<file path="src/rtl/wb_uart_tx.sv">
// wb_uart_tx: Wishbone pipelined responder that queues bytes in a TX FIFO and sends them as UART
// frames on o_tx. Define UART_TX_PARITY_EN to add an even-parity bit between data and stop.
module wb_uart_tx #(
    parameter int unsigned FIFO_DEPTH  = 8,
    parameter int unsigned DEFAULT_DIV = 15
) (
    input  logic        i_clk,
    input  logic        i_reset,
    input  logic        i_wb_stb,
    input  logic        i_wb_we,
    input  logic [31:0] i_wb_addr,
    input  logic [31:0] i_wb_data,
    input  logic [2:0]  i_wb_sel,
    output logic [31:0] o_wb_data,
    output logic        o_wb_ack,
    output logic        o_wb_stall,
    output logic        o_tx
);
    localparam int unsigned PtrW = $clog2(FIFO_DEPTH);
    localparam int unsigned CntW = PtrW + 1;

`ifdef UART_TX_PARITY_EN
    localparam logic ParityEn = 1'b1;
    typedef enum logic [2:0] {StIdle, StStart, StData, StParity, StStop} state_e;
`else
    localparam logic ParityEn = 1'b0;
    typedef enum logic [2:0] {StIdle, StStart, StData, StStop} state_e;
`endif

    state_e          state_q, state_d;
    logic [15:0]     baud_q, baud_d;
    logic [2:0]      bit_q, bit_d;
    logic [7:0]      byte_q, byte_d;
    logic [15:0]     cur_div_q, cur_div_d;
    logic [15:0]     div_q, div_d;
    logic [PtrW-1:0] wr_ptr_q, wr_ptr_d, rd_ptr_q, rd_ptr_d;
    logic [CntW-1:0] count_q, count_d;
    logic            ack_q, ack_d;
    logic [31:0]     rdata_q, rdata_d;
    logic [7:0]      fifo_mem [FIFO_DEPTH];

    logic fifo_full, fifo_empty, accept, push, pop, load, bit_end;
    logic unused_bits;

    assign unused_bits = ^{i_wb_sel, i_wb_addr[31:4], i_wb_addr[1:0], i_wb_data[31:16]};

    assign fifo_full  = (count_q == CntW'(FIFO_DEPTH));
    assign fifo_empty = (count_q == '0);
    assign o_wb_stall = i_wb_stb & i_wb_we & (i_wb_addr[3:2] == 2'd0) & fifo_full;
    assign accept     = i_wb_stb & ~o_wb_stall;
    assign push       = accept & i_wb_we & (i_wb_addr[3:2] == 2'd0);
    assign bit_end    = (baud_q == cur_div_q);
    assign o_wb_ack   = ack_q;
    assign o_wb_data  = rdata_q;

    // Register access; STATUS samples pre-update FIFO/FSM state.
    always_comb begin
        ack_d   = accept;
        rdata_d = '0;
        div_d   = div_q;
        if (accept) begin
            case (i_wb_addr[3:2])
                2'd1: if (!i_wb_we) rdata_d = {16'd0, 8'(count_q), 4'd0, ParityEn,
                                               state_q != StIdle, fifo_empty, fifo_full};
                2'd2: if (i_wb_we) div_d = i_wb_data[15:0];
                      else rdata_d = {16'd0, div_q};
                default: ;
            endcase
        end
    end

    always_comb begin
        state_d   = state_q;
        baud_d    = baud_q;
        bit_d     = bit_q;
        byte_d    = byte_q;
        cur_div_d = cur_div_q;
        load      = 1'b0;
        case (state_q)
            StIdle:  load = !fifo_empty;
            StStart: begin
                if (bit_end) begin
                    baud_d  = '0;
                    bit_d   = '0;
                    state_d = StData;
                end else baud_d = baud_q + 16'd1;
            end
            StData: begin
                if (bit_end) begin
                    baud_d = '0;
                    if (bit_q == 3'd7) begin
`ifdef UART_TX_PARITY_EN
                        state_d = StParity;
`else
                        state_d = StStop;
`endif
                    end else bit_d = bit_q + 3'd1;
                end else baud_d = baud_q + 16'd1;
            end
`ifdef UART_TX_PARITY_EN
            StParity: begin
                if (bit_end) begin
                    baud_d  = '0;
                    state_d = StStop;
                end else baud_d = baud_q + 16'd1;
            end
`endif
            StStop: begin
                if (bit_end) begin
                    baud_d  = '0;
                    state_d = StIdle;
                    load    = !fifo_empty;
                end else baud_d = baud_q + 16'd1;
            end
            default: state_d = StIdle;
        endcase
        // Frame start: pop a byte and freeze the divisor for the whole frame.
        pop = load;
        if (load) begin
            byte_d    = fifo_mem[rd_ptr_q];
            cur_div_d = div_q;
            baud_d    = '0;
            state_d   = StStart;
        end
    end

    always_comb begin
        wr_ptr_d = push ? wr_ptr_q + 1'b1 : wr_ptr_q;
        rd_ptr_d = pop ? rd_ptr_q + 1'b1 : rd_ptr_q;
        count_d  = count_q;
        if (push && !pop) count_d = count_q + 1'b1;
        else if (!push && pop) count_d = count_q - 1'b1;
    end

    always_comb begin
        case (state_q)
            StStart:  o_tx = 1'b0;
            StData:   o_tx = byte_q[bit_q];
`ifdef UART_TX_PARITY_EN
            StParity: o_tx = ^byte_q;
`endif
            default:  o_tx = 1'b1;
        endcase
    end

    always_ff @(posedge i_clk) begin
        if (i_reset) begin
            state_q   <= StIdle;
            baud_q    <= '0;
            bit_q     <= '0;
            byte_q    <= '0;
            cur_div_q <= 16'(DEFAULT_DIV);
            div_q     <= 16'(DEFAULT_DIV);
            wr_ptr_q  <= '0;
            rd_ptr_q  <= '0;
            count_q   <= '0;
            ack_q     <= 1'b0;
            rdata_q   <= '0;
        end else begin
            state_q   <= state_d;
            baud_q    <= baud_d;
            bit_q     <= bit_d;
            byte_q    <= byte_d;
            cur_div_q <= cur_div_d;
            div_q     <= div_d;
            wr_ptr_q  <= wr_ptr_d;
            rd_ptr_q  <= rd_ptr_d;
            count_q   <= count_d;
            ack_q     <= ack_d;
            rdata_q   <= rdata_d;
        end
    end

    always_ff @(posedge i_clk) begin
        if (push) fifo_mem[wr_ptr_q] <= i_wb_data[7:0];
    end
endmodule

</file>
<file path="config.mk">
export PLATFORM = asap7
export DESIGN_NAME = wb_uart_tx
export DESIGN_NICKNAME = d
export VERILOG_FILES = /design/src/rtl/wb_uart_tx.sv
export SDC_FILE = /design/constraint.sdc
export NUM_CORES = 1
export LEC_CHECK = 0
export BUFFER_PORTS_ARGS = -buffer_cell BUFx4_ASAP7_75t_R
export CORE_AREA = 1 1 14.5 14.7
export CORNER = TC
export CTS_BUF_LIST = BUFx8_ASAP7_75t_R
export DETAILED_ROUTE_END_ITERATION = 16
export DIE_AREA = 0 0 15.5 15.7
export HOLD_SLACK_MARGIN = 10.0
export PLACE_DENSITY = 0.91
export REMOVE_ABC_BUFFERS = 1
export SYNTH_ARGS = -nofsm -noshare
export SYNTH_HDL_FRONTEND = slang
export SYNTH_SLANG_ARGS = --single-unit
</file>
<file path="constraint.sdc">
# times in ps, capacitances in fF
create_clock -name i_clk -period 680 [get_ports i_clk]
set_input_delay 68 -clock i_clk [delete_from_list [all_inputs] [get_ports i_clk]]
set_output_delay 68 -clock i_clk [all_outputs]
set_load 0.5 [all_outputs]
</file>
==> results.json, run 1 <==
{
  "power_leakage_nw": 108,
  "yosys_most_used_dff": "DFFHQNx1_ASAP7_75t_R",
  "cts_inserted_buffers": 17,
  "final_antenna_net_count": 0,
  "finalWorstPathRequiredPeriod_ps": 461,
  "route.detailed.wl_per_inst_um": 1.95,
  "hold_depth": 2,
  "design_power_total_w": 0.000808,
  "rr_worst_depth": 10,
  "global_route.usage.total_pct": 9.36,
  "post-cts-setup-buffer-count": 0,
  "route.detailed.vias_per_inst": 7.32,
  "max_cap_viol_count": 0,
  "synth_cells": 840,
  "internal-power_w": 0.000543,
  "final-seq-area_um2": 44.3,
  "max-slew-margin-rel_pct": 33.9,
  "power.density_cell_area_mw_per_mm2": 7020,
  "cts_tree": "done",
  "mostFrequentLayoutCell": "DFFHQNx1_ASAP7_75t_R",
  "vdd_ir_drop_max_v": 0.00220,
  "finalMaxSlewViolations": 0,
  "maxClockFrequency_mhz": 2170,
  "multi_input_area_um2": 53.5,
  "core.rowCount": 50,
  "netlist_top_cells_area": "DFFHQNx1_ASAP7_75t_R 41%, NAND2x1_ASAP7_75t_R 8.9%, OA21x2_ASAP7_75t_R 6.7%, OA211x2_ASAP7_75t_R 6.7%, BUFx2_ASAP7_75t_R 5.4%",
  "cts_repair_resize_count": 0,
  "io_pins": 106,
  "global_route_wire_length_before_repair_mm": 2.99,
  "yosys.area.top_type": "DFFHQNx1_ASAP7_75t_R",
  "netlist-cell-type-count": 35,
  "asyncSetResetFlopFracSynth_pct": 0,
  "final_net_count": 910,
  "flow.area_growth_from_synthesis_pct": 6.98,
  "drt-pass1-iter-count": 4,
  "reg2reg_from": "state_q[1]",
  "min_delay_src": "i_wb_stb",
  "die_height_um": 15.7,
  "fp.dieArea_um2": 243,
  "initial_core_util_pct": 59.3,
  "switching_pwr_w": 0.000265,
  "clkLatencyLatePin_ps": 65,
  "power_switching_share_pct": 32.8,
  "critical_path_required_ps": 730,
  "ctsRootBufferMaster": "BUFx8_ASAP7_75t_R",
  "min_delay_worst_endpoint": "o_wb_ack",
  "crit_chain": "NAND2x1 > OR2x2 > OA31x2 > AND2x2 > FAx1 > OA211x2 > OR3x1 > AOI211x1 > XOR2x2 > AND2x2",
  "finalClockSkew_ps": 5.57,
  "first_global_vias": 6515,
  "run_status": "finished, final reports clean",
  "dp_hpwl_mm": 1.21,
  "final.fill_count": 819,
  "grt_setup_unrepaired": "no",
  "worst_path_largest_cell_delay_ps": 107,
  "power_frac_seq_pct": 44.8,
  "setup_ws_ps": 219,
  "h_tree_levels": 4,
  "criticalPathCategory": "reg2reg",
  "cts.path.max_buffers": 2,
  "drive_above_1_share_pct": 33.6,
  "path_max_fanout": 19,
  "clock_sink_count": 152,
  "worst_slew_pin_slew_ps": 212,
  "via_count": 6964,
  "period_utilization_post_route_pct": 67.8,
  "r2r_end": "count_q[2]",
  "setup_viol_count_final": 0,
  "yosysSeqAreaShare_pct": 41.2,
  "synth_top_cell_area_share_pct": 41.2,
  "synth-warning-count": 1,
  "clkTransAtPathRegs_ps": 17,
  "synth.avg_cell_area_um2": 0.128,
  "grt_start_max_net_pins": 52,
  "core_region_area_um2": 182,
  "worstHoldPathType": "in2reg",
  "hold_viol": 0,
  "critPathArrivalTime_ps": 511,
  "global_route.overflow_total": 0,
  "gp_weighted_congestion": 0.567,
  "clkPwrFrac_pct": 26.5,
  "setup.worst_path.end_class": "register",
  "r2r_setup_slack_ps": 219,
  "placement.io_buffers": 40,
  "die_w_um": 15.5,
  "synth_area_um2": 108,
  "cp_slowest_cell": "DFFHQNx1_ASAP7_75t_R",
  "antenna_cells_inserted": 0,
  "share_comb_of_total_power_pct": 28.7,
  "timing.critical_path.mode_cell": "AND2x2_ASAP7_75t_R",
  "postSynthRegisterBits": 152,
  "wirelength_routed_mm": 1.85,
  "remaining_drcs": 0,
  "place_worst_setup_slack_ps": 223,
  "cp-start-kind": "register",
  "layout_common_cells": "151 x DFFHQNx1_ASAP7_75t_R, 110 x NAND2x1_ASAP7_75t_R, 86 x INVx1_ASAP7_75t_R",
  "drt_iter0_drc": 198,
  "hold_buffers": 0,
  "setup-tns-final_ps": 0
}
[cell type report]
class,instances,area share (%)
clock buffers,18,2.74
multi-input cells,520,46.5
well taps,100,2.53
repair buffers,45,3.93
flip-flops and latches,152,38.5
tie cells,16,0.608
clock inverters,14,1.95
inverters,86,3.27
[worst max-delay path by stage]
stage                     from         end  slack [ps]  depth (start not counted)
finish              state_q[1]  count_q[2]         219                         10
floorplan           state_q[1]  count_q[2]         193                         10
detailed placement  state_q[1]  count_q[2]         223                         10
global route        state_q[1]  count_q[2]         202                         10
CTS                 state_q[1]  count_q[2]         222                         10
global placement    state_q[1]  count_q[2]         230                         10
[metrics by stage]
stage	std cells	hold WS, ps	cell area [um2]	utilization (%)
after CTS	951	28.0	115	63.4
after global routing	951	26.6	115	63.4
after detailed placement	919	58.7	110	60.4
after global placement	919	57.9	110	60.4
after floorplan	774	55.1	102	-
final	951	29.7	115	63.4
[power by group through the flow]
| stage | sequential, W | combinational (W) | clock [W] |
|---|---|---|---|
| 4_1_cts | 0.000362 | 0.000231 | 0.000215 |
| 6_report | 0.000362 | 0.000232 | 0.000214 |
| 5_1_grt | 0.000364 | 0.000243 | 0.000223 |
| 3_5_place_dp | 0.000371 | 0.000229 | 0 |
| 2_1_floorplan | 0.000368 | 0.000194 | 0 |
| 3_3_place_gp | 0.000371 | 0.000227 | 0 |
[critical path: cells and delay by family (launching register included)]
family	cells	cell delay, ps
and+or+nand+nor	5	178
xor gates and xnor gates	1	27
DFF	1	107
AOI/OAI and AO/OA	3	102
adders and majority gates	1	32
[Yosys cell counts, types with 2 or more instances]
master                instances
DFFHQNx1_ASAP7_75t_R        152
NAND2x1_ASAP7_75t_R         110
INVx1_ASAP7_75t_R            86
BUFx2_ASAP7_75t_R            79
OA21x2_ASAP7_75t_R           71
OA211x2_ASAP7_75t_R          62
AO21x1_ASAP7_75t_R           48
NOR2x1_ASAP7_75t_R           37
AND2x2_ASAP7_75t_R           27
OR3x1_ASAP7_75t_R            25
AND3x1_ASAP7_75t_R           24
OAI21x1_ASAP7_75t_R          22
XOR2x2_ASAP7_75t_R           19
OR2x2_ASAP7_75t_R            16
AOI211x1_ASAP7_75t_R         10
OAI22x1_ASAP7_75t_R           7
AND4x1_ASAP7_75t_R            6
AO221x1_ASAP7_75t_R           6
OR4x1_ASAP7_75t_R             6
AOI21x1_ASAP7_75t_R           5
XNOR2x2_ASAP7_75t_R           4
AO32x1_ASAP7_75t_R            3
AO221x2_ASAP7_75t_R           2
OA31x2_ASAP7_75t_R            2
[state kept, by name, summed over array words and instances, names as in the netlist, 3 cells and up]
name       count
fifo_mem      64
baud_q        16
cur_div_q     16
div_q         16
o_wb_data     16
byte_q         8
count_q        4
bit_q          3
rd_ptr_q       3
wr_ptr_q       3
[layer usage]
layer	part of all wire [%]	track usage, %	up-vias	wire, um
M1	-	-	2764	-
M2	37	20.3	3725	683
M3	51	19.8	404	937
M4	9.2	2.45	71	171
M5	3.1	2.80	0	58
M6	0	0	0	0
M7	0	0	-	0
[logic make-up (layout without fill, tap and decap cells)]
| kind of cell | count (synthesis) | in the layout | share of synthesized area [%] |
|---|---|---|---|
| AOI/OAI and AO/OA | 238 | 238 | 24.7 |
| xor gates and xnor gates | 23 | 23 | 3.43 |
| adders and majority gates | 1 | 1 | 0.190 |
| buffers and inverters | 167 | 163 | 9.06 |
| DFF | 152 | 152 | 41.2 |
| other | 1 | 16 | 0.0406 |
| and+or+nand+nor | 258 | 258 | 21.4 |
Note: power is estimated with default switching activity, not from simulation.
==> inputs of run 2 (changes only) <==
==> constraint.sdc (replaced) <==
# times in ps, capacitances in fF
create_clock -name i_clk -period 460 [get_ports i_clk]
set_input_delay 46 -clock i_clk [delete_from_list [all_inputs] [get_ports i_clk]]
set_output_delay 46 -clock i_clk [all_outputs]
set_load 0.5 [all_outputs]
==> results.json, run 2 (same netlist as run 1, synthesis figures left out) <==
{
  "run_status": "finished, final reports clean",
  "criticalPathCategory": "reg2reg",
  "core.rowCount": 50,
  "max-slew-margin-rel_pct": 31.5,
  "finalMaxSlewViolations": 0,
  "first_global_vias": 6400,
  "ctsRootBufferMaster": "BUFx8_ASAP7_75t_R",
  "drt_iter0_drc": 178,
  "final_antenna_net_count": 0,
  "final-seq-area_um2": 44.3,
  "finalHoldWorstSlack_ps": 16.2,
  "route.detailed.wl_per_inst_um": 1.90,
  "dp_hpwl_mm": 1.25,
  "hold_depth": 3,
  "placement.cell_area_um2": 111,
  "fp.dieArea_um2": 243,
  "hold_viol": 0,
  "antenna_cells_inserted": 0,
  "h_tree_levels": 4,
  "worst_slew_pin_slew_ps": 219,
  "reg2reg_from": "baud_q[3]",
  "wl_m3_um": 936,
  "power_leakage_nw": 109,
  "initial_core_util_pct": 59.3,
  "io_pins": 106,
  "drt-pass1-iter-count": 4,
  "via_count": 7007,
  "layout_common_cells": "151 x DFFHQNx1_ASAP7_75t_R, 110 x NAND2x1_ASAP7_75t_R, 88 x INVx1_ASAP7_75t_R",
  "flow.area_growth_from_synthesis_pct": 7.14,
  "min_delay_src": "i_wb_addr[3]",
  "max_flop_register": "fifo_mem",
  "finalClockSkew_ps": 5.14,
  "remaining_drcs": 0,
  "wirelength_routed_mm": 1.83,
  "vdd_ir_drop_max_v": 0.00368,
  "global_route_wire_length_before_repair_mm": 2.97,
  "power.density_cell_area_mw_per_mm2": 10400,
  "finalWorstPathRequiredPeriod_ps": 410,
  "r2r_setup_slack_ps": 50,
  "cp_slowest_cell": "DFFHQNx1_ASAP7_75t_R",
  "grt_setup_unrepaired": "no",
  "clock_sink_count": 152,
  "critPathArrivalTime_ps": 461,
  "global_route.overflow_total": 0,
  "crit_chain": "XOR2x2 > OR4x1 > OR2x2 > OA31x2 > AND2x2 > FAx1 > OR3x1 > NOR2x1 > OR3x1 > AOI211x1 > XOR2x2 > AND2x2",
  "finalInstanceArea_um2": 115,
  "drive_above_1_share_pct": 34.2,
  "gp_weighted_congestion": 0.570,
  "core_region_area_um2": 182,
  "final-instance-count-excl-fill": 962,
  "post-cts-setup-buffer-count": 0,
  "clkTransAtPathRegs_ps": 17,
  "die_w_um": 15.5,
  "place.detailed.instances": 929,
  "clkLatencyLatePin_ps": 64,
  "cts_repair_resize_count": 0,
  "setup.worst_path.end_class": "register",
  "rr_worst_depth": 12,
  "path_max_fanout": 7,
  "multi_input_area_um2": 53.5,
  "global_route.usage.total_pct": 9.31,
  "wl_m4_um": 165,
  "bufs_and_invs_on_worst_path": 0,
  "largest_register_ffs": 64,
  "final.fill_count": 857,
  "final_net_count": 921,
  "cts_inserted_buffers": 17,
  "mostFrequentLayoutCell": "DFFHQNx1_ASAP7_75t_R",
  "cts.path.max_buffers": 2,
  "setup-tns-final_ps": 0,
  "cp-start-kind": "register",
  "grt_start_max_net_pins": 52,
  "worstHoldPathType": "in2reg",
  "period_utilization_post_route_pct": 89.2,
  "route.detailed.vias_per_inst": 7.28,
  "r2r_end": "count_q[2]",
  "min_delay_worst_endpoint": "o_wb_data[2]",
  "worst_path_largest_cell_delay_ps": 75,
  "critical_path_required_ps": 510,
  "maxClockFrequency_mhz": 2440,
  "max_cap_viol_count": 0,
  "route.layer.m2.wl_um": 678,
  "die_height_um": 15.7,
  "placement.io_buffers": 40,
  "setup_viol_count_final": 0,
  "cts_tree": "done",
  "top_cell_family_by_delay_on_the_critical_path": "simple AND/OR/NAND/NOR gates"
}
==> run 2: per-layer routing <==
metal	global-route usage [%]	share of wire [%]	vias up
M5	2.62	2.7	0
M2	20.1	37	3780
M4	2.66	9.0	58
M3	19.7	51	383
M7	0	0	-
M1	-	-	2786
M6	0	0	0
==> run 2: what timing repair did <==
action,CTS,global route
endpoints found under the hold margin,1,0
hold buffers,1,0
endpoints found under the setup margin,0,0
==> run 2: final cells by class <==
type | instances | area share, %
well taps | 100 | 2.53
repair buffers | 56 | 4.74
inverters | 86 | 3.26
flip-flops and latches | 152 | 38.5
clock buffers | 20 | 3.03
clock inverters | 12 | 0.974
tie cells | 16 | 0.607
multi-input cells | 520 | 46.4
==> run 2: worst max-delay path by stage <==
| stage | startpoint | cells past startpoint | end | slack (ps) |
|---|---|---|---|---|
| final | baud_q[3] | 12 | count_q[2] | 50 |
| after global routing | baud_q[3] | 12 | count_q[2] | 35 |
| after CTS | baud_q[3] | 12 | count_q[2] | 50 |
| after detailed placement | baud_q[3] | 12 | count_q[2] | 50 |
| after global placement | baud_q[9] | 12 | count_q[2] | 50 |
| after floorplan | state_q[1] | 10 | count_q[2] | -27 |
==> run 2: per-stage QoR <==
step | util [%] | setup slack, ps | power (W)
3_5_place_dp | 60.9 | 49.5 | 0.000898
4_1_cts | 63.5 | 50.2 | 0.00119
3_3_place_gp | 60.9 | 49.8 | 0.000893
2_1_floorplan | - | -27.1 | 0.000832
5_1_grt | 63.5 | 34.9 | 0.00123
6_report | 63.5 | 49.7 | 0.00119
==> run 2: worst register-to-register path: cells and delay by family (launching register included) <==
family / cells / stage delay (ps)
XOR/XNOR: 2 / 66
AND/OR/NAND/NOR: 7 / 174
flip-flops: 1 / 75
AO/OA/AOI/OAI: 2 / 42
adder cells (fa/ha/maj): 1 / 40
==> run 2: where the power goes <==
part / internal [W] / total, W / switching [W]
combinational: 0.000188 / 0.000367 / 0.000179
sequential: 0.000473 / 0.000521 / 0.0000481
clock: 0.000157 / 0.000306 / 0.000148
